Note: the PDK is modified. The flow below ran on ASAP7 with modified .lib files, in which the cells' delays, pin capacitances and power were randomly rescaled. The results are therefore not those of the original ASAP7. The other PDK files (.lef, .gds, wire RC) are unchanged.

[src/rtl/instr_encoder_loader.sv]
// ============================================================================
// Module   : instr_encoder_loader
// Brief    : Encodes symbolic KGP-RISC instruction requests into 32-bit words
//            and writes them sequentially into instruction memory.
//            Optional readback verification: INSTR_ENC_READBACK_EN.
// Revision : 1.0 - initial release
// ============================================================================
`default_nettype none

module instr_encoder_loader #(
    parameter int ADDR_W    = 10,
    parameter int BASE_ADDR = 0,
    parameter int DEPTH     = 1024
) (
    input  logic              clk,
    input  logic              rst,
    input  logic              start,
    input  logic              finish,
    input  logic              in_valid,
    output logic              in_ready,
    input  logic [1:0]        in_opcode,
    input  logic [3:0]        in_fcode,
    input  logic [4:0]        in_rs,
    input  logic [4:0]        in_rt,
    input  logic [15:0]       in_imm,
    input  logic [25:0]       in_target,
    output logic              imem_we,
    output logic              imem_re,
    output logic [ADDR_W-1:0] imem_addr,
    output logic [31:0]       imem_wdata,
    input  logic [31:0]       imem_rdata,
    output logic [ADDR_W:0]   count,
    output logic              full,
    output logic              illegal,
    output logic              verify_err,
    output logic              done
);

    localparam logic [1:0] S_IDLE  = 2'd0;
    localparam logic [1:0] S_WRITE = 2'd1;
`ifdef INSTR_ENC_READBACK_EN
    localparam logic [1:0] S_READ  = 2'd2;
    localparam logic [1:0] S_CHECK = 2'd3;
`endif

    localparam logic [ADDR_W-1:0] c_base  = ADDR_W'(BASE_ADDR);
    localparam logic [ADDR_W:0]   c_depth = (ADDR_W+1)'(DEPTH);
    localparam logic [ADDR_W:0]   c_last  = (ADDR_W+1)'(DEPTH - 1);

    logic [1:0]        r_state, w_state_n;
    logic [ADDR_W-1:0] r_ptr, w_ptr_n;
    logic [ADDR_W:0]   r_count, w_count_n;
    logic [31:0]       r_wdata, w_wdata_n;
    logic              r_full, w_full_n;
    logic              r_illegal, w_illegal_n;
    logic              r_done, w_done_n;
    logic              r_pend, w_pend_n;
    logic              r_ready, w_ready_n;
    logic              w_accept;
    logic              w_commit;
`ifdef INSTR_ENC_READBACK_EN
    logic              r_verr, w_verr_n;
`endif

    function automatic logic [31:0] f_encode(
        input logic [1:0]  op,
        input logic [3:0]  fc,
        input logic [4:0]  rs,
        input logic [4:0]  rt,
        input logic [15:0] imm,
        input logic [25:0] tgt
    );
        logic [31:0] w;
        if (op == 2'd3) begin
            w = (fc == 4'd0) ? {op, fc, rs, 21'd0} : {op, fc, tgt};
        end else begin
            w = {op, fc, rs, rt, imm};
        end
        return w;
    endfunction

    function automatic logic f_legal(input logic [1:0] op, input logic [3:0] fc);
        logic ok;
        case (op)
            2'd0:    ok = (fc <= 4'd1);
            2'd1:    ok = (fc <= 4'd8);
            2'd2:    ok = (fc <= 4'd4);
            default: ok = (fc <= 4'd11);
        endcase
        return ok;
    endfunction

    // start and finish both pre-empt a simultaneous request.
    assign w_accept = (r_state == S_IDLE) && r_ready && in_valid && !start && !finish;

    always_comb begin
        w_state_n   = r_state;
        w_ptr_n     = r_ptr;
        w_count_n   = r_count;
        w_wdata_n   = r_wdata;
        w_full_n    = r_full;
        w_illegal_n = r_illegal;
        w_done_n    = r_done;
        w_pend_n    = r_pend;
        w_commit    = 1'b0;
`ifdef INSTR_ENC_READBACK_EN
        w_verr_n    = r_verr;
`endif

        case (r_state)
            S_IDLE: begin
                if (start) begin
                    w_ptr_n     = c_base;
                    w_count_n   = '0;
                    w_full_n    = 1'b0;
                    w_illegal_n = 1'b0;
                    w_done_n    = 1'b0;
                    w_pend_n    = 1'b0;
`ifdef INSTR_ENC_READBACK_EN
                    w_verr_n    = 1'b0;
`endif
                end else if (finish) begin
                    w_done_n = 1'b1;
                end else if (w_accept) begin
                    if (f_legal(in_opcode, in_fcode)) begin
                        w_wdata_n = f_encode(in_opcode, in_fcode, in_rs, in_rt, in_imm, in_target);
                        w_state_n = S_WRITE;
                    end else begin
                        w_illegal_n = 1'b1;
                    end
                end
            end
`ifdef INSTR_ENC_READBACK_EN
            S_WRITE: w_state_n = S_READ;
            S_READ:  w_state_n = S_CHECK;
            S_CHECK: begin
                if (imem_rdata != r_wdata) begin
                    w_verr_n = 1'b1;
                end
                w_commit  = 1'b1;
                w_state_n = S_IDLE;
            end
`else
            S_WRITE: begin
                w_commit  = 1'b1;
                w_state_n = S_IDLE;
            end
`endif
            default: w_state_n = S_IDLE;
        endcase

        // Pointer stops on the last slot so it never wraps past the program.
        if (w_commit) begin
            w_count_n = r_count + 1'b1;
            w_full_n  = ((r_count + 1'b1) == c_depth);
            if (r_count != c_last) begin
                w_ptr_n = r_ptr + 1'b1;
            end
        end

        // finish outside IDLE is remembered and applied on the return to IDLE.
        if (r_state != S_IDLE) begin
            if (w_state_n == S_IDLE) begin
                if (finish || r_pend) begin
                    w_done_n = 1'b1;
                end
                w_pend_n = 1'b0;
            end else if (finish) begin
                w_pend_n = 1'b1;
            end
        end

        w_ready_n = (w_state_n == S_IDLE) && !w_full_n && !w_done_n;
    end

    always_ff @(posedge clk) begin
        if (rst) begin
            r_state   <= S_IDLE;
            r_ptr     <= c_base;
            r_count   <= '0;
            r_wdata   <= '0;
            r_full    <= 1'b0;
            r_illegal <= 1'b0;
            r_done    <= 1'b0;
            r_pend    <= 1'b0;
            r_ready   <= 1'b0;
        end else begin
            r_state   <= w_state_n;
            r_ptr     <= w_ptr_n;
            r_count   <= w_count_n;
            r_wdata   <= w_wdata_n;
            r_full    <= w_full_n;
            r_illegal <= w_illegal_n;
            r_done    <= w_done_n;
            r_pend    <= w_pend_n;
            r_ready   <= w_ready_n;
        end
    end

`ifdef INSTR_ENC_READBACK_EN
    always_ff @(posedge clk) begin
        if (rst) begin
            r_verr <= 1'b0;
        end else begin
            r_verr <= w_verr_n;
        end
    end

    assign imem_re    = (r_state == S_READ);
    assign verify_err = r_verr;
`else
    logic w_unused_rdata;
    assign w_unused_rdata = ^imem_rdata;
    assign imem_re        = 1'b0;
    assign verify_err     = 1'b0;
`endif

    assign in_ready   = r_ready;
    assign imem_we    = (r_state == S_WRITE);
    assign imem_addr  = r_ptr;
    assign imem_wdata = r_wdata;
    assign count      = r_count;
    assign full       = r_full;
    assign illegal    = r_illegal;
    assign done       = r_done;

endmodule

`default_nettype wire

[config.mk]
export PLATFORM = asap7
export DESIGN_NAME = instr_encoder_loader
export DESIGN_NICKNAME = d
export VERILOG_FILES = /design/src/rtl/instr_encoder_loader.sv
export SDC_FILE = /design/constraint.sdc
export NUM_CORES = 1
export LEC_CHECK = 0
export BUFFER_PORTS_ARGS = -buffer_cell BUFx2_ASAP7_75t_R
export CORE_MARGIN = 2.5
export CORE_UTILIZATION = 44
export CORNER = TC
export DETAILED_ROUTE_END_ITERATION = 10
export PLACE_DENSITY_LB_ADDON = 0.2
export SYNTH_ARGS = -nofsm -noshare
export SYNTH_HDL_FRONTEND = slang
export SYNTH_SLANG_ARGS = --single-unit
export TC_NLDM_LIB_FILES = /design/modified/asap7sc7p5t_AO_RVT_TT_nldm_211120.lib /design/modified/asap7sc7p5t_INVBUF_RVT_TT_nldm_220122.lib /design/modified/asap7sc7p5t_OA_RVT_TT_nldm_211120.lib /design/modified/asap7sc7p5t_SIMPLE_RVT_TT_nldm_211120.lib /design/modified/asap7sc7p5t_SEQ_RVT_TT_nldm_220123.lib
export TNS_END_PERCENT = 50
[constraint.sdc]
# times in ps, capacitances in fF
create_clock -name clk -period 270 [get_ports clk]
set_input_delay 40.5 -clock clk [delete_from_list [all_inputs] [get_ports clk]]
set_output_delay 40.5 -clock clk [all_outputs]
set_load 2 [all_outputs]
[asap7_excerpts/config.mk]
# Some lines of asap7/config.mk
# A value set with ?= is a default, which the design's own settings replace.
export DONT_USE_CELLS          = *x1p*_ASAP7* *xp*_ASAP7*
export DONT_USE_CELLS          += SDF* ICG*
export PLACE_DENSITY ?= 0.60
export MIN_ROUTING_LAYER       ?= M2
export MIN_CLK_ROUTING_LAYER   ?= M4
export MAX_ROUTING_LAYER       ?= M7
[asap7_excerpts/tech.lef]
# Some lines of asap7/lef/asap7_tech_1x_201209.lef
LAYER M1
  TYPE ROUTING ;
  DIRECTION VERTICAL ;
  PITCH 0.036 ;
  WIDTH 0.018 ;
END M1
LAYER M2
  TYPE ROUTING ;
  DIRECTION HORIZONTAL ;
  WIDTH 0.018 ;
  PITCH 0.045 0.036 ;
END M2
LAYER M3
  TYPE ROUTING ;
  DIRECTION VERTICAL ;
  PITCH 0.036 ;
  WIDTH 0.018 ;
END M3
LAYER M4
  TYPE ROUTING ;
  DIRECTION HORIZONTAL ;
  PITCH 0.048 ;
  WIDTH 0.024 ;
END M4
LAYER M5
  TYPE ROUTING ;
  DIRECTION VERTICAL ;
  PITCH 0.048 ;
  WIDTH 0.024 ;
END M5
LAYER M6
  TYPE ROUTING ;
  DIRECTION HORIZONTAL ;
  PITCH 0.064 ;
  WIDTH 0.032 ;
END M6
LAYER M7
  TYPE ROUTING ;
  DIRECTION VERTICAL ;
  PITCH 0.064 ;
  WIDTH 0.032 ;
  TYPE ROUTING ;
  DIRECTION VERTICAL ;
END M7
# Some lines of asap7/lef/asap7sc7p5t_28_R_1x_220121a.lef
SITE asap7sc7p5t
  CLASS CORE ;
  SIZE 0.054 BY 0.270 ;
END asap7sc7p5t
[asap7_excerpts/setRC.tcl]
# Some lines of asap7/setRC.tcl
# Resistance in kohm and capacitance in fF, per um of wire. Final timing uses extracted values instead.
set_layer_rc -layer M2 -resistance 4.62311E-02 -capacitance 1.84542E-01
set_layer_rc -layer M3 -resistance 3.63251E-02 -capacitance 1.53955E-01
set_layer_rc -layer M4 -resistance 2.03083E-02 -capacitance 1.89434E-01
set_layer_rc -layer M5 -resistance 1.93005E-02 -capacitance 1.71593E-01
set_layer_rc -layer M6 -resistance 1.18619E-02 -capacitance 1.76146E-01
set_layer_rc -layer M7 -resistance 1.25311E-02 -capacitance 1.47030E-01
set_wire_rc -signal -resistance 3.23151E-02 -capacitance 1.73323E-01
set_wire_rc -clock -resistance 5.13971E-02 -capacitance 1.44549E-01
[asap7_excerpts/modified/cells.lib]
/* Modified .lib (not the original ASAP7 values) */
/* Excerpt of the modified library that the flow read. It holds, for a selection of cell families,
   the type with the most instances after synthesis (run 1). Some cells of the worst setup path
   after synthesis (run 1) are included. Some of that path's arcs have their delay table, with only
   the index points near the path's slews and loads. Further tables are examples, with their first
   few index points only. Units and nominal conditions, the same in each file, are given once.
   Everything else is left out. */
/* /design/modified/asap7sc7p5t_AO_RVT_TT_nldm_211120.lib (modified) */
library (asap7sc7p5t_AO_RVT_TT_nldm_211120) {
  delay_model : table_lookup;
  capacitive_load_unit (1,ff);
  leakage_power_unit : "1pW";
  time_unit : "1ps";
  voltage_unit : "1V";
  nom_voltage : 0.7;
  lu_table_template (delay_template_7x7_x1) {
    variable_1 : input_net_transition;
    variable_2 : total_output_net_capacitance;
  }
  cell (AO22x1_ASAP7_75t_R) {
    area : 0.13122;
    leakage_power () {
      value : 58.1277;
    }
    pin (Y) {
      direction : output;
      function : "(A1 * A2) + (B1 * B2)";
      timing () {
        related_pin : "A1";
        timing_sense : positive_unate;
        timing_type : combinational;
        cell_rise (delay_template_7x7_x1) {
          index_1 ("5, 10");
          index_2 ("0.72, 1.44");
          values ( \
            "18.0757, 21.1624", \
            "19.094, 22.1785" \
          );
        }
      }
    }
    pin (A1) {
      direction : input;
      capacitance : 0.433012;
      rise_capacitance : 0.433012;
      fall_capacitance : 0.432374;
    }
    pin (A2) {
      direction : input;
      capacitance : 0.473948;
      rise_capacitance : 0.46894;
      fall_capacitance : 0.473948;
    }
    pin (B1) {
      direction : input;
      capacitance : 0.460441;
      rise_capacitance : 0.460441;
      fall_capacitance : 0.454243;
    }
    pin (B2) {
      direction : input;
      capacitance : 0.491193;
      rise_capacitance : 0.491193;
      fall_capacitance : 0.490957;
    }
  }
}
/* /design/modified/asap7sc7p5t_INVBUF_RVT_TT_nldm_220122.lib (modified) */
library (asap7sc7p5t_INVBUF_RVT_TT_nldm_211120) {
  lu_table_template (delay_template_7x7_x1) {
    variable_1 : input_net_transition;
    variable_2 : total_output_net_capacitance;
  }
  cell (BUFx2_ASAP7_75t_R) {
    area : 0.0729;
    leakage_power () {
      value : 87.3126;
    }
    pin (Y) {
      direction : output;
      function : "A";
    }
    pin (A) {
      direction : input;
      capacitance : 0.587707;
      rise_capacitance : 0.587707;
      fall_capacitance : 0.587653;
    }
  }
  cell (BUFx3_ASAP7_75t_R) {
    area : 0.08748;
    pin (Y) {
      direction : output;
      function : "A";
      timing () {
        related_pin : "A";
        timing_sense : positive_unate;
        timing_type : combinational;
        cell_fall (delay_template_7x7_x1) {
          index_1 ("10, 20");
          index_2 ("5.76, 11.52");
          values ( \
            "24.8101, 31.6161", \
            "28.5323, 35.1656" \
          );
        }
      }
    }
    pin (A) {
      direction : input;
      capacitance : 0.692549;
      rise_capacitance : 0.692549;
      fall_capacitance : 0.692523;
    }
  }
  cell (INVx1_ASAP7_75t_R) {
    area : 0.04374;
    leakage_power () {
      value : 33.2532;
    }
    pin (Y) {
      direction : output;
      function : "!A";
      timing () {
        related_pin : "A";
        timing_sense : negative_unate;
        timing_type : combinational;
        cell_rise (delay_template_7x7_x1) {
          index_1 ("5, 10");
          index_2 ("0.72, 1.44, 2.88");
          values ( \
            "7.59787, 10.8254, 17.1331", \
            "9.5693, 12.7775, 19.0442" \
          );
        }
      }
    }
    pin (A) {
      direction : input;
      capacitance : 0.700519;
      rise_capacitance : 0.700519;
      fall_capacitance : 0.700201;
    }
  }
}
/* /design/modified/asap7sc7p5t_OA_RVT_TT_nldm_211120.lib (modified) */
library (asap7sc7p5t_OA_RVT_TT_nldm_211120) {
  lu_table_template (delay_template_7x7_x1) {
    variable_1 : input_net_transition;
    variable_2 : total_output_net_capacitance;
  }
  power_lut_template (power_template_7x7_x1) {
    variable_1 : input_transition_time;
    variable_2 : total_output_net_capacitance;
  }
  cell (OA211x2_ASAP7_75t_R) {
    area : 0.11664;
    leakage_power () {
      value : 93.4831;
    }
    pin (Y) {
      direction : output;
      function : "(A1 * B * C) + (A2 * B * C)";
      timing () {
        related_pin : "A1";
        timing_sense : positive_unate;
        timing_type : combinational;
        cell_rise (delay_template_7x7_x1) {
          index_1 ("20, 40, 80");
          index_2 ("1.44, 2.88, 5.76");
          values ( \
            "37.5262, 42.6132, 51.0915", \
            "44.5828, 49.6905, 58.1856", \
            "54.8982, 60.0994, 68.6536" \
          );
        }
      }
      internal_power () {
        related_pin : "C";
        when : "(!A1 * A2 * B)";
        rise_power (power_template_7x7_x1) {
          index_1 ("5, 10, 20");
          index_2 ("1.44, 2.88");
          values ( \
            "0.16603, 0.171484", \
            "0.164291, 0.169868", \
            "0.163053, 0.168202" \
          );
        }
      }
    }
    pin (A1) {
      direction : input;
      capacitance : 0.507616;
      rise_capacitance : 0.502448;
      fall_capacitance : 0.507616;
    }
    pin (A2) {
      direction : input;
      capacitance : 0.537584;
      rise_capacitance : 0.537317;
      fall_capacitance : 0.537584;
    }
    pin (B) {
      direction : input;
      capacitance : 0.409564;
      rise_capacitance : 0.409564;
      fall_capacitance : 0.403051;
    }
    pin (C) {
      direction : input;
      capacitance : 0.420632;
      rise_capacitance : 0.420632;
      fall_capacitance : 0.41169;
    }
  }
  cell (OA21x2_ASAP7_75t_R) {
    area : 0.10206;
    pin (Y) {
      direction : output;
      function : "(A1 * B) + (A2 * B)";
      timing () {
        related_pin : "A1";
        timing_sense : positive_unate;
        timing_type : combinational;
        cell_rise (delay_template_7x7_x1) {
          index_1 ("10, 20");
          index_2 ("1.44, 2.88");
          values ( \
            "27.7385, 32.2591", \
            "31.7989, 36.2509" \
          );
        }
      }
    }
    pin (A1) {
      direction : input;
      capacitance : 0.576871;
      rise_capacitance : 0.569031;
      fall_capacitance : 0.576871;
    }
    pin (A2) {
      direction : input;
      capacitance : 0.608287;
      rise_capacitance : 0.607281;
      fall_capacitance : 0.608287;
    }
    pin (B) {
      direction : input;
      capacitance : 0.59556;
      rise_capacitance : 0.59556;
      fall_capacitance : 0.587715;
    }
  }
}
/* /design/modified/asap7sc7p5t_SIMPLE_RVT_TT_nldm_211120.lib (modified) */
library (asap7sc7p5t_SIMPLE_RVT_TT_nldm_211120) {
  lu_table_template (delay_template_7x7_x1) {
    variable_1 : input_net_transition;
    variable_2 : total_output_net_capacitance;
  }
  power_lut_template (power_template_7x7_x1) {
    variable_1 : input_transition_time;
    variable_2 : total_output_net_capacitance;
  }
  cell (AND2x2_ASAP7_75t_R) {
    area : 0.08748;
    leakage_power () {
      value : 167.76;
    }
    pin (Y) {
      direction : output;
      function : "(A * B)";
      timing () {
        related_pin : "A";
        timing_sense : positive_unate;
        timing_type : combinational;
        cell_rise (delay_template_7x7_x1) {
          index_1 ("5, 10");
          index_2 ("1.44, 2.88");
          values ( \
            "24.7232, 29.2821", \
            "26.2643, 30.8095" \
          );
        }
      }
    }
    pin (A) {
      direction : input;
      capacitance : 0.391494;
      rise_capacitance : 0.391494;
      fall_capacitance : 0.380783;
    }
    pin (B) {
      direction : input;
      capacitance : 0.426321;
      rise_capacitance : 0.42608;
      fall_capacitance : 0.426321;
    }
  }
  cell (NAND2x1_ASAP7_75t_R) {
    area : 0.08748;
    leakage_power () {
      value : 92.1479;
    }
    pin (Y) {
      direction : output;
      function : "(!A) + (!B)";
      timing () {
        related_pin : "B";
        timing_sense : negative_unate;
        timing_type : combinational;
        cell_rise (delay_template_7x7_x1) {
          index_1 ("5, 10, 20");
          index_2 ("1.44, 2.88, 5.76, 11.52");
          values ( \
            "12.6309, 19.0785, 31.7075, 56.7577", \
            "14.4855, 20.9465, 33.6514, 58.7309", \
            "18.4579, 24.9167, 37.5654, 62.7955" \
          );
        }
      }
    }
    pin (A) {
      direction : input;
      capacitance : 0.871361;
      rise_capacitance : 0.871361;
      fall_capacitance : 0.839494;
    }
    pin (B) {
      direction : input;
      capacitance : 0.871491;
      rise_capacitance : 0.870182;
      fall_capacitance : 0.871491;
    }
  }
  cell (NOR2x1_ASAP7_75t_R) {
    area : 0.08748;
    leakage_power () {
      value : 86.1659;
    }
    pin (Y) {
      direction : output;
      function : "(!A * !B)";
      timing () {
        related_pin : "A";
        timing_sense : negative_unate;
        timing_type : combinational;
        cell_rise (delay_template_7x7_x1) {
          index_1 ("5, 10");
          index_2 ("0.72, 1.44, 2.88");
          values ( \
            "12.06, 15.7057, 22.8878", \
            "14.0138, 17.6883, 24.9077" \
          );
        }
      }
    }
    pin (A) {
      direction : input;
      capacitance : 0.821115;
      rise_capacitance : 0.790269;
      fall_capacitance : 0.821115;
    }
    pin (B) {
      direction : input;
      capacitance : 0.834088;
      rise_capacitance : 0.834088;
      fall_capacitance : 0.832062;
    }
  }
  cell (OR3x1_ASAP7_75t_R) {
    area : 0.08748;
    leakage_power () {
      value : 88.9079;
    }
    pin (Y) {
      direction : output;
      function : "(A) + (B) + (C)";
      internal_power () {
        related_pin : "C";
        rise_power (power_template_7x7_x1) {
          index_1 ("5, 10");
          index_2 ("0.72, 1.44, 2.88");
          values ( \
            "0.0782447, 0.0815184, 0.0843429", \
            "0.0753598, 0.0785727, 0.0819096" \
          );
        }
      }
    }
    pin (A) {
      direction : input;
      capacitance : 0.467292;
      rise_capacitance : 0.467292;
      fall_capacitance : 0.465635;
    }
    pin (B) {
      direction : input;
      capacitance : 0.436919;
      rise_capacitance : 0.427977;
      fall_capacitance : 0.436919;
    }
    pin (C) {
      direction : input;
      capacitance : 0.437145;
      rise_capacitance : 0.427369;
      fall_capacitance : 0.437145;
    }
  }
  cell (OR4x1_ASAP7_75t_R) {
    area : 0.10206;
    pin (Y) {
      direction : output;
      function : "(A) + (B) + (C) + (D)";
      timing () {
        related_pin : "A";
        timing_sense : positive_unate;
        timing_type : combinational;
        cell_fall (delay_template_7x7_x1) {
          index_1 ("40, 80");
          index_2 ("0.72, 1.44");
          values ( \
            "36.9526, 40.6379", \
            "44.9019, 48.6891" \
          );
        }
      }
      timing () {
        related_pin : "D";
        timing_sense : positive_unate;
        timing_type : combinational;
        cell_fall (delay_template_7x7_x1) {
          index_1 ("10, 20");
          index_2 ("0.72, 1.44, 2.88");
          values ( \
            "34.293, 37.9859, 43.99", \
            "35.9896, 39.7016, 45.705" \
          );
        }
      }
    }
    pin (A) {
      direction : input;
      capacitance : 0.470978;
      rise_capacitance : 0.470978;
      fall_capacitance : 0.468073;
    }
    pin (B) {
      direction : input;
      capacitance : 0.435965;
      rise_capacitance : 0.427448;
      fall_capacitance : 0.435965;
    }
    pin (C) {
      direction : input;
      capacitance : 0.432744;
      rise_capacitance : 0.424253;
      fall_capacitance : 0.432744;
    }
    pin (D) {
      direction : input;
      capacitance : 0.448113;
      rise_capacitance : 0.438286;
      fall_capacitance : 0.448113;
    }
  }
  cell (TIELOx1_ASAP7_75t_R) {
    area : 0.04374;
    leakage_power () {
      value : 1.87082;
    }
    pin (L) {
      direction : output;
      function : "0";
    }
  }
  cell (XNOR2x2_ASAP7_75t_R) {
    area : 0.16038;
    leakage_power () {
      value : 153.749;
    }
    pin (Y) {
      direction : output;
      function : "(A * B) + (!A * !B)";
      timing () {
        related_pin : "A";
        timing_sense : positive_unate;
        timing_type : combinational;
        when : "B";
        cell_rise (delay_template_7x7_x1) {
          index_1 ("5, 10");
          index_2 ("1.44, 2.88");
          values ( \
            "26.1426, 30.5545", \
            "27.521, 31.9323" \
          );
        }
      }
    }
    pin (A) {
      direction : input;
      capacitance : 1.03101;
      rise_capacitance : 1.0265;
      fall_capacitance : 1.03101;
    }
    pin (B) {
      direction : input;
      capacitance : 0.996769;
      rise_capacitance : 0.996769;
      fall_capacitance : 0.885916;
    }
  }
}
/* /design/modified/asap7sc7p5t_SEQ_RVT_TT_nldm_220123.lib (modified) */
library (asap7sc7p5t_SEQ_RVT_TT_nldm_220123) {
  lu_table_template (delay_template_7x7) {
    variable_1 : input_net_transition;
    variable_2 : total_output_net_capacitance;
  }
  power_lut_template (passive_power_template_7x1) {
    variable_1 : input_transition_time;
  }
  cell (DFFHQNx1_ASAP7_75t_R) {
    area : 0.2916;
    leakage_power () {
      value : 248.116;
    }
    pin (QN) {
      direction : output;
      function : "IQN";
      timing () {
        related_pin : "CLK";
        timing_sense : non_unate;
        timing_type : rising_edge;
        cell_fall (delay_template_7x7) {
          index_1 ("5, 10");
          index_2 ("1.44, 2.88, 5.76");
          values ( \
            "60.2486, 70.1444, 84.9317", \
            "62.3161, 72.2129, 87.0007" \
          );
        }
      }
    }
    pin (CLK) {
      direction : input;
      capacitance : 0.493725;
      rise_capacitance : 0.493446;
      fall_capacitance : 0.493725;
      internal_power () {
        when : "(!D * !QN)";
        fall_power (passive_power_template_7x1) {
          index_1 ("5, 10");
          values ( \
            "0.418901, 0.416396" \
          );
        }
      }
    }
    pin (D) {
      direction : input;
      capacitance : 0.581175;
      rise_capacitance : 0.581175;
      fall_capacitance : 0.577934;
    }
    ff (IQN,IQNN) {
      clocked_on : "CLK";
      next_state : "!D";
    }
  }
}
Results with the modified .lib:
## The excerpt's cells in the synthesized netlist (run 1)

Cells by type:

| cell | number | area of all instances (sq um) |
|---|---|---|
| INVx1 | 68 | 2.974 |
| DFFHQNx1 | 59 | 17.204 |
| OA211x2 | 37 | 4.316 |
| OR3x1 | 37 | 3.237 |
| AO22x1 | 21 | 2.756 |
| BUFx2 | 17 | 1.239 |
| AND2x2 | 16 | 1.400 |
| OA21x2 | 12 | 1.225 |
| NOR2x1 | 11 | 0.962 |
| OR4x1 | 10 | 1.021 |
| BUFx3 | 7 | 0.612 |
| NAND2x1 | 7 | 0.612 |
| XNOR2x2 | 2 | 0.321 |
| TIELOx1 | 1 | 0.044 |
| other types (17) | 54 | 5.657 |
| all cells | 359 | 43.580 |

## Slew, load and delay along the worst setup path after synthesis (run 1)

OpenSTA, ideal clock, no wires.

- Path kind: reg-to-reg
- Clock arrival at the launching flip-flop: 0.0 ps

Arc by arc:

| cell | timing arc | edge in and out | slew at the input (ps) | fanout | load (fF) | arc delay (ps) |
|---|---|---|---|---|---|---|
| DFFHQNx1 | CLK -> QN | rise -> fall | 0.0 | 5 | 2.87 | 68.0 |
| OR4x1 | A -> Y | fall -> fall | 41.6 | 3 | 1.26 | 40.0 |
| OR4x1 | D -> Y | fall -> fall | 16.6 | 1 | 0.69 | 35.3 |
| BUFx3 | A -> Y | fall -> fall | 12.8 | 10 | 6.07 | 26.2 |
| NAND2x1 | B -> Y | fall -> rise | 18.5 | 5 | 3.82 | 28.5 |
| OA211x2 | A1 -> Y | rise -> rise | 46.6 | 1 | 0.57 | 43.2 |
| OA21x2 | A1 -> Y | rise -> rise | 13.9 | 1 | 0.58 | 26.6 |

- Arrival time: 267.8 ps
- Data required time: 246.0 ps
- Setup slack: -21.8 ps

Results with the modified .lib:
==> results of run 1 <==
-- cell families (layout without fill, tap and decap cells) --
| logic type | after synthesis | after routing |
|---|---|---|
| AO/OA/AOI/OAI | 89 | 89 |
| XOR/XNOR | 3 | 3 |
| buffers and inverters | 95 | 252 |
| flip-flops | 59 | 59 |
| other | 1 | 2 |
| AND/OR/NAND/NOR | 112 | 112 |
-- through the flow --
step | util (%) | setup TNS, ps | cell area, sq um
final | 60.73 | -152.1 | 58.33
after global routing | 60.73 | -439.5 | 58.33
after CTS | 60.02 | -64.51 | 57.65
after detailed placement | 58.33 | -125.6 | 56.03
after global placement | 58.33 | -67.46 | 56.03
after floorplan | - | -468.9 | 43.86
-- worst register-to-register path: stages, from the launching register on --
cell      delay, ps
DFFHQNx1         69
OR4x1            42
OR4x1            49
BUFx3            28
NAND2x2          13
BUFx6f           20
OAI21x1          11
OA211x2          47
-- synth_stat cells (10+ instances only) --
library cell,instances
AND3x1,16
INVx1,68
AO22x1,21
AND2x2,16
OR4x1,10
DFFHQNx1,59
BUFx2,17
OA211x2,37
OR3x1,37
NOR2x1,11
OA21x2,12
-- power by group through the flow --
stage	combinational, mW	sequential [mW]	clock (mW)
after CTS	0.0693	0.192	0.157
after global placement	0.0680	0.201	0
final	0.0703	0.192	0.156
after floorplan	0.0394	0.201	0
after global routing	0.0740	0.192	0.167
after detailed placement	0.0685	0.201	0
-- area by class of cell --
class / instances / area, sq um / area share (%)
Clock buffer: 13 / 0.9477 / 1.625
Clock inverter: 3 / 0.1750 / 0.2999
Inverter: 71 / 3.178 / 5.449
Multi-Input combinational cell: 204 / 21.52 / 36.89
Sequential cell: 59 / 17.20 / 29.49
Tap cell: 72 / 2.100 / 3.599
Tie cell: 2 / 0.08748 / 0.1500
Timing Repair Buffer: 165 / 13.12 / 22.49
-- metal layers --
| metal | vias to the layer above | wire, um |
|---|---|---|
| M2 | 1861 | 392 |
| M4 | 78 | 203 |
| M5 | 0 | 89 |
| M7 | - | 0 |
| M1 | 1529 | - |
| M6 | 0 | 0 |
| M3 | 237 | 499 |
-- cell usage in the layout (no fill, tap or decap) --
cell	synthesis	final
BUFx2	17	135
INVx1	68	68
DFFHQNx1	59	59
OA211x2	37	37
OR3x1	37	36
BUFx3	7	34
AO22x1	21	21
AND3x1	16	16
AND2x2	16	15
OA21x2	12	12
NOR2x1	11	11
OR4x1	10	10
BUFx6f	0	7
OR2x2	7	6
NAND2x1	7	6
AO21x1	5	5
OAI21x1	5	5
INVx2	1	4
AND4x1	4	4
OA22x2	3	3
INVx3	2	2
NOR3x1	2	2
AOI21x1	2	2
XNOR2x2	2	2
TIELOx1	1	2
BUFx4f	0	2
OR3x2	0	1
AO211x2	1	1
OR5x1	1	1
AO21x2	1	1
NOR2x2	1	1
OR2x6	0	1
AO32x1	1	1
AND2x4	0	1
NAND2x2	0	1
AO221x1	1	1
XOR2x2	1	1
-- path summary, 6_finish.rpt --
check / depth (start not counted) / from / endpoint
setup / recovery: 7 / count[9] / imem_addr[2]
hold / removal: 3 / rst / count[1]
setup reg to reg: 7 / count[9] / imem_addr[2]
hold reg to reg: 2 / r_pend / r_pend
-- sequential cells by signal, indices dropped and copies added (netlist names) --
signal / flops
imem_addr: 10
imem_wdata: 32
full: 1
r_pend: 1
done: 1
in_ready: 1
r_state: 1
count: 11
illegal: 1
-- what timing repair did --
| item | 4_1_cts | 5_1_grt |
|---|---|---|
| hold buffers | 2 | 0 |
| setup endpoints to repair | 12 | 40 |
| pin swaps | 8 | 3 |
| cloned | 2 | 2 |
| hold endpoints to repair | 5 | 0 |
| gates resized for setup | 2 | 10 |
| setup buffers | 2 | 2 |
==> impl_metrics.csv, run 1 <==
group,metric,value,unit
global_routing,busiest_layer,"M3",
setup_path,slowest_stage,"DFFHQNx1",
yosys,synth_compound_area_share,24.29,%
setup_path,crit_top_cell,"OR4x1",
yosys,yosys.area_share.xor_xnor,1.104,%
yosys,synth_top_area_share,39.48,%
yosys,netlist_instances,359,
timing,fin_crit,280.0,ps
setup_path,endpoint_kind,"register",
power,powerDensity,7178,nW/um^2
power,clkPwrFrac,37.3,%
global_routing,grt.m2_usage,10.67,%
global_routing,grt_use_m3,11.20,%
timing,finalCritPeriodShare,103.7,%
yosys,ys_async_sr_fraction,0,%
place,gp_congestion,0.5263,
power,p_total,418.7,uW
yosys,synth_area_leaders,"DFFHQNx1, OA211x2, OR3x1",
setup_path,crit_arrival,343,ps
floorplanning,rows,36,
yosys,synth-main-ff-cell,"DFFHQNx1",
place,post-place-cells,563,
yosys,avgSynthCellArea,0.1214,sq um
routing,drcViolationCount,0,
routing,wire_per_inst,2.010,um
global_routing,grt_pass1_wl,1786,um
cells_and_area,num_antenna_cells,0,
timing,rsz0062_at_grt,"yes",
place,io_buffers,120,
cells_and_area,fillerInstances,555,
timing,worst_pin_slew,99.36,ps
setup_path,cp_top_family,"simple AND/OR/NAND/NOR gates",
cells_and_area,fin_cells,589,
routing,drt-initial-drc-count,51,
routing,ant_nets,0,
routing,routed_wl,1184,um
clock_network,cts_tree,"built",
routing,vias,3705,
run_status,status,"complete, but fails checks",
yosys,synth_simple_gate_area_share,23.49,%
timing,hold_slack,13.34,ps
timing,fin_ws,-10.02,ps
timing,hold_viol,0,
timing,setup_violations,30,
power,p_int,290.3,uW
timing,fmax,3571,MHz
yosys,synth_area,43.58,sq um
clock_network,clk_path_buf_depth,2,
cells_and_area,syn_to_final_growth,33.86,%
clock_network,cts_buffers,9,
setup_path,crit_buf_inv,2,
clock_network,insertion_delay,66,ps
floorplanning,die_h,14.95,um
setup_path,cp-start-kind,"register",
yosys,synth.distinct_cells,31,
power,pwr-share-seq,45.9,%
power,leakage,47.15,nW
yosys,synth_fa_ha_area_share,0,%
global_routing,use_m4,5.808,%
floorplanning,floorplan.initialDensity,45.37,%
setup_path,worstSetupPathType,"register to register",
global_routing,grt_pass1_vias,3536,
setup_path,cp_max_fo,5,
power,p_switching,128.4,uW
yosys,synth_comb_area_leader,"compound AO/OA/AOI/OAI gates",
run_status,violations,"negative setup slack",
routing,firstDrtPassIters,3,
run,maxCapViolations,0,
setup_path,crit_required,333,ps
setup_path,rrSetupSlack,-10,ps
clock_network,cts-root-buf,"BUFx2",
floorplanning,design.die.area,223.6,sq um
setup_path,max_stage_delay,69,ps
power,p_sw_share,30.66,%
power,p_comb_share,16.8,%
global_routing,global_route.usage.total,6.267,%
clock_network,clkTransAtPathRegs,31,ps
place,place_ws,-11.54,ps
routing,vias_per_cell,6.290,
cells_and_area,drive_gt1_share,51.64,%
setup_path,worstPathCellList,"OR4x1 > OR4x1 > BUFx3 > NAND2x2 > BUFx6f > OAI21x1 > OA211x2",
floorplanning,boundaryPins,155,
global_routing,grt_remaining_overflow,0,
yosys,synth_seq_cells,59,
yosys,yosysSeqAreaShare,39.48,%
timing,finClkSkew,5.202,ps
yosys,yosysTopAreaCell,"DFFHQNx1",
clock_network,cts_sinks,59,
floorplanning,die_x,14.95,um
timing,maxSlewHeadroom,68.95,%
global_routing,grt_max_degree,45,
clock_network,h-tree-depth,3,
cells_and_area,final_nets,607,
yosys,synth_warnings,1,
worst_hold_path,hold_class,"primary input to register",
timing,slew_violations,0,
place,dp_hpwl,929.1,um
floorplanning,core-area,96.05,sq um
power,peakVddDrop,0.002431,V
No activity file was read; power rests on OpenSTA's default activity.
==> run 2: changes to the inputs <==
--- a/config.mk
+++ b/config.mk
@@ -11,6 +11,7 @@
 export CORNER = TC
 export DETAILED_ROUTE_END_ITERATION = 10
 export PLACE_DENSITY_LB_ADDON = 0.2
+export RECOVER_POWER = 25
 export SYNTH_ARGS = -nofsm -noshare
 export SYNTH_HDL_FRONTEND = slang
 export SYNTH_SLANG_ARGS = --single-unit
Results with the modified .lib:
==> run 2 against run 1 <==
The run still ends with negative setup slack unresolved. Combinational power about the same. Largest cell class unchanged. First-iteration DRC count did not move. Final area barely moved. Sequential share of layout area is essentially flat. Critical endpoint unchanged.
==> impl_metrics.csv, run 2 (synthesized netlist as in run 1, its figures left out) <==
group,metric,value,unit
timing,fmax,3571,MHz
routing,vias_per_cell,6.290,
cells_and_area,final_nets,607,
clock_network,cts_sinks,59,
setup_path,worstPathCellList,"OR4x1 > OR4x1 > BUFx3 > NAND2x2 > BUFx6f > OAI21x1 > OA211x2",
power,p_sw_share,30.66,%
global_routing,grt_pass1_vias,3536,
global_routing,grt_pass1_wl,1786,um
setup_path,endpoint_kind,"register",
place,dp_hpwl,929.1,um
timing,finClkSkew,5.202,ps
clock_network,h-tree-depth,3,
power,p_total,418.7,uW
routing,ant_nets,0,
cells_and_area,layout_commonest_cell,"BUFx2",
timing,maxSlewHeadroom,68.95,%
floorplanning,rows,36,
cells_and_area,fillerInstances,556,
clock_network,cts-root-buf,"BUFx2",
routing,routed_wl,1184,um
clock_network,cts_tree,"built",
setup_path,cp_max_fo,5,
setup_path,rr_endpoint,"imem_addr[2]",
cells_and_area,syn_to_final_growth,33.82,%
power,p_comb_share,16.8,%
routing,drt-initial-drc-count,51,
routing,firstDrtPassIters,3,
setup_path,rr_startpoint,"count[9]",
routing,wire_per_inst,2.010,um
floorplanning,die_x,14.95,um
clock_network,cts_buffers,9,
setup_path,slowest_stage,"DFFHQNx1",
power,pwr-share-seq,45.9,%
cells_and_area,num_antenna_cells,0,
routing,drcViolationCount,0,
cells_and_area,seqCellArea,17.20,sq um
floorplanning,core-area,96.05,sq um
floorplanning,boundaryPins,155,
setup_path,cp-start-kind,"register",
cells_and_area,final_util,60.72,%
timing,finalCritPeriodShare,103.7,%
timing,fin_ws,-10.02,ps
floorplanning,design.die.area,223.6,sq um
place,gp_congestion,0.5263,
floorplanning,floorplan.initialDensity,45.37,%
timing,rsz0062_at_grt,"yes",
global_routing,grt_remaining_overflow,0,
worst_hold_path,min_path_cells,3,
setup_path,worstSetupPathType,"register to register",
timing,fin_crit,280.0,ps
setup_path,rrSetupSlack,-10,ps
clock_network,clk_path_buf_depth,2,
clock_network,insertion_delay,66,ps
run_status,violations,"negative setup slack",
cells_and_area,drive_gt1_share,51.64,%
cells_and_area,final_cell_mix,"BUFx2, INVx1, DFFHQNx1",
worst_hold_path,hold_class,"primary input to register",
worst_hold_path,whs_endpoint,"count[1]",
setup_path,max_stage_delay,69,ps
power,peakVddDrop,0.002430,V
setup_path,crit_arrival,343,ps
power,clkPwrFrac,37.3,%
worst_hold_path,min_from,"rst",
setup_path,crit_required,333,ps
timing,setup_violations,33,
cells_and_area,largest_register_ffs,32,
cells_and_area,multi_input_area,21.52,sq um
timing,hold_viol,0,
clock_network,clkTransAtPathRegs,31,ps
place,post_dp_cell_area,56.03,sq um
power,p_switching,128.4,uW
power,p_int,290.3,uW
setup_path,crit_top_cell,"OR4x1",
power,powerDensity,7179,nW/um^2
routing,vias,3705,
timing,slew_violations,0,
floorplanning,die_h,14.95,um
global_routing,grt_max_degree,45,
place,io_buffers,120,
run_status,status,"complete, but fails checks",
power,leakage,47.10,nW
run,maxCapViolations,0,
cells_and_area,finalInstanceArea,58.32,sq um
timing,worst_pin_slew,99.36,ps
global_routing,global_route.usage.total,6.267,%
setup_path,ff2ff_path_depth,7,
run 2: layout make-up:
class                      count  share of cell area, %
multi-input combinational    204                  36.90
tap                           72                  3.600
timing repair buffer         165                  22.47
inverter                      71                  5.450
clock buffer                  13                  1.625
tie                            2                 0.1500
sequential                    59                  29.50
clock inverter                 3                 0.3000
run 2: metrics by stage:
step           setup TNS (ps)  std cells  setup WS, ps  hold slack (ps)
2_1_floorplan          -468.9        360        -14.46            32.61
3_3_place_gp           -67.46        563        -7.172            61.60
3_5_place_dp           -125.6        563        -11.54            61.14
4_1_cts                -64.51        585        -9.898            9.789
5_1_grt                -450.5        589        -15.37            7.402
6_report               -143.1        589        -10.02            13.34
run 2: per-layer routing:
| layer | vias up | global-route usage [%] | wire length [um] |
|---|---|---|---|
| M1 | 1529 | - | - |
| M2 | 1861 | 10.67 | 392 |
| M3 | 237 | 11.20 | 499 |
| M4 | 78 | 5.808 | 203 |
| M5 | 0 | 3.565 | 89 |
| M6 | 0 | 0 | 0 |
| M7 | - | 0 | 0 |
run 2: worst max-delay path, delay by kind of cell, from the launching register on:
| family | cells | cell delay (ps) |
|---|---|---|
| AOI/OAI and AO/OA | 2 | 57 |
| buffers and inverters | 2 | 47 |
| DFF | 1 | 69 |
| and+or+nand+nor | 3 | 104 |
run 2: what timing repair did:
action | 4_1_cts | 5_1_grt
setup buffers | 2 | 2
cloned | 2 | 2
hold buffers | 2 | 0
endpoints found under the hold margin | 5 | 0
endpoints found under the setup margin | 12 | 40
pin swaps | 8 | 3
gates resized for setup | 2 | 10
run 2: worst max-delay path by stage:
stage | startpoint | endpoint | slack [ps] | depth (start not counted)
global placement | count[9] | imem_addr[2] | -7 | 7
floorplan | r_state[0] | imem_wdata[0] | -14 | 6
detailed placement | count[9] | imem_addr[2] | -12 | 7
global route | count[6] | imem_addr[2] | -15 | 7
finish | count[9] | imem_addr[2] | -10 | 7
CTS | count[6] | imem_addr[2] | -10 | 7
run 2: power groups by stage:
stage	sequential (mW)	combinational, mW	clock (mW)
global placement	0.201	0.0680	0
detailed placement	0.201	0.0685	0
finish	0.192	0.0703	0.156
CTS	0.192	0.0693	0.157
floorplan	0.201	0.0394	0
global route	0.192	0.0740	0.167
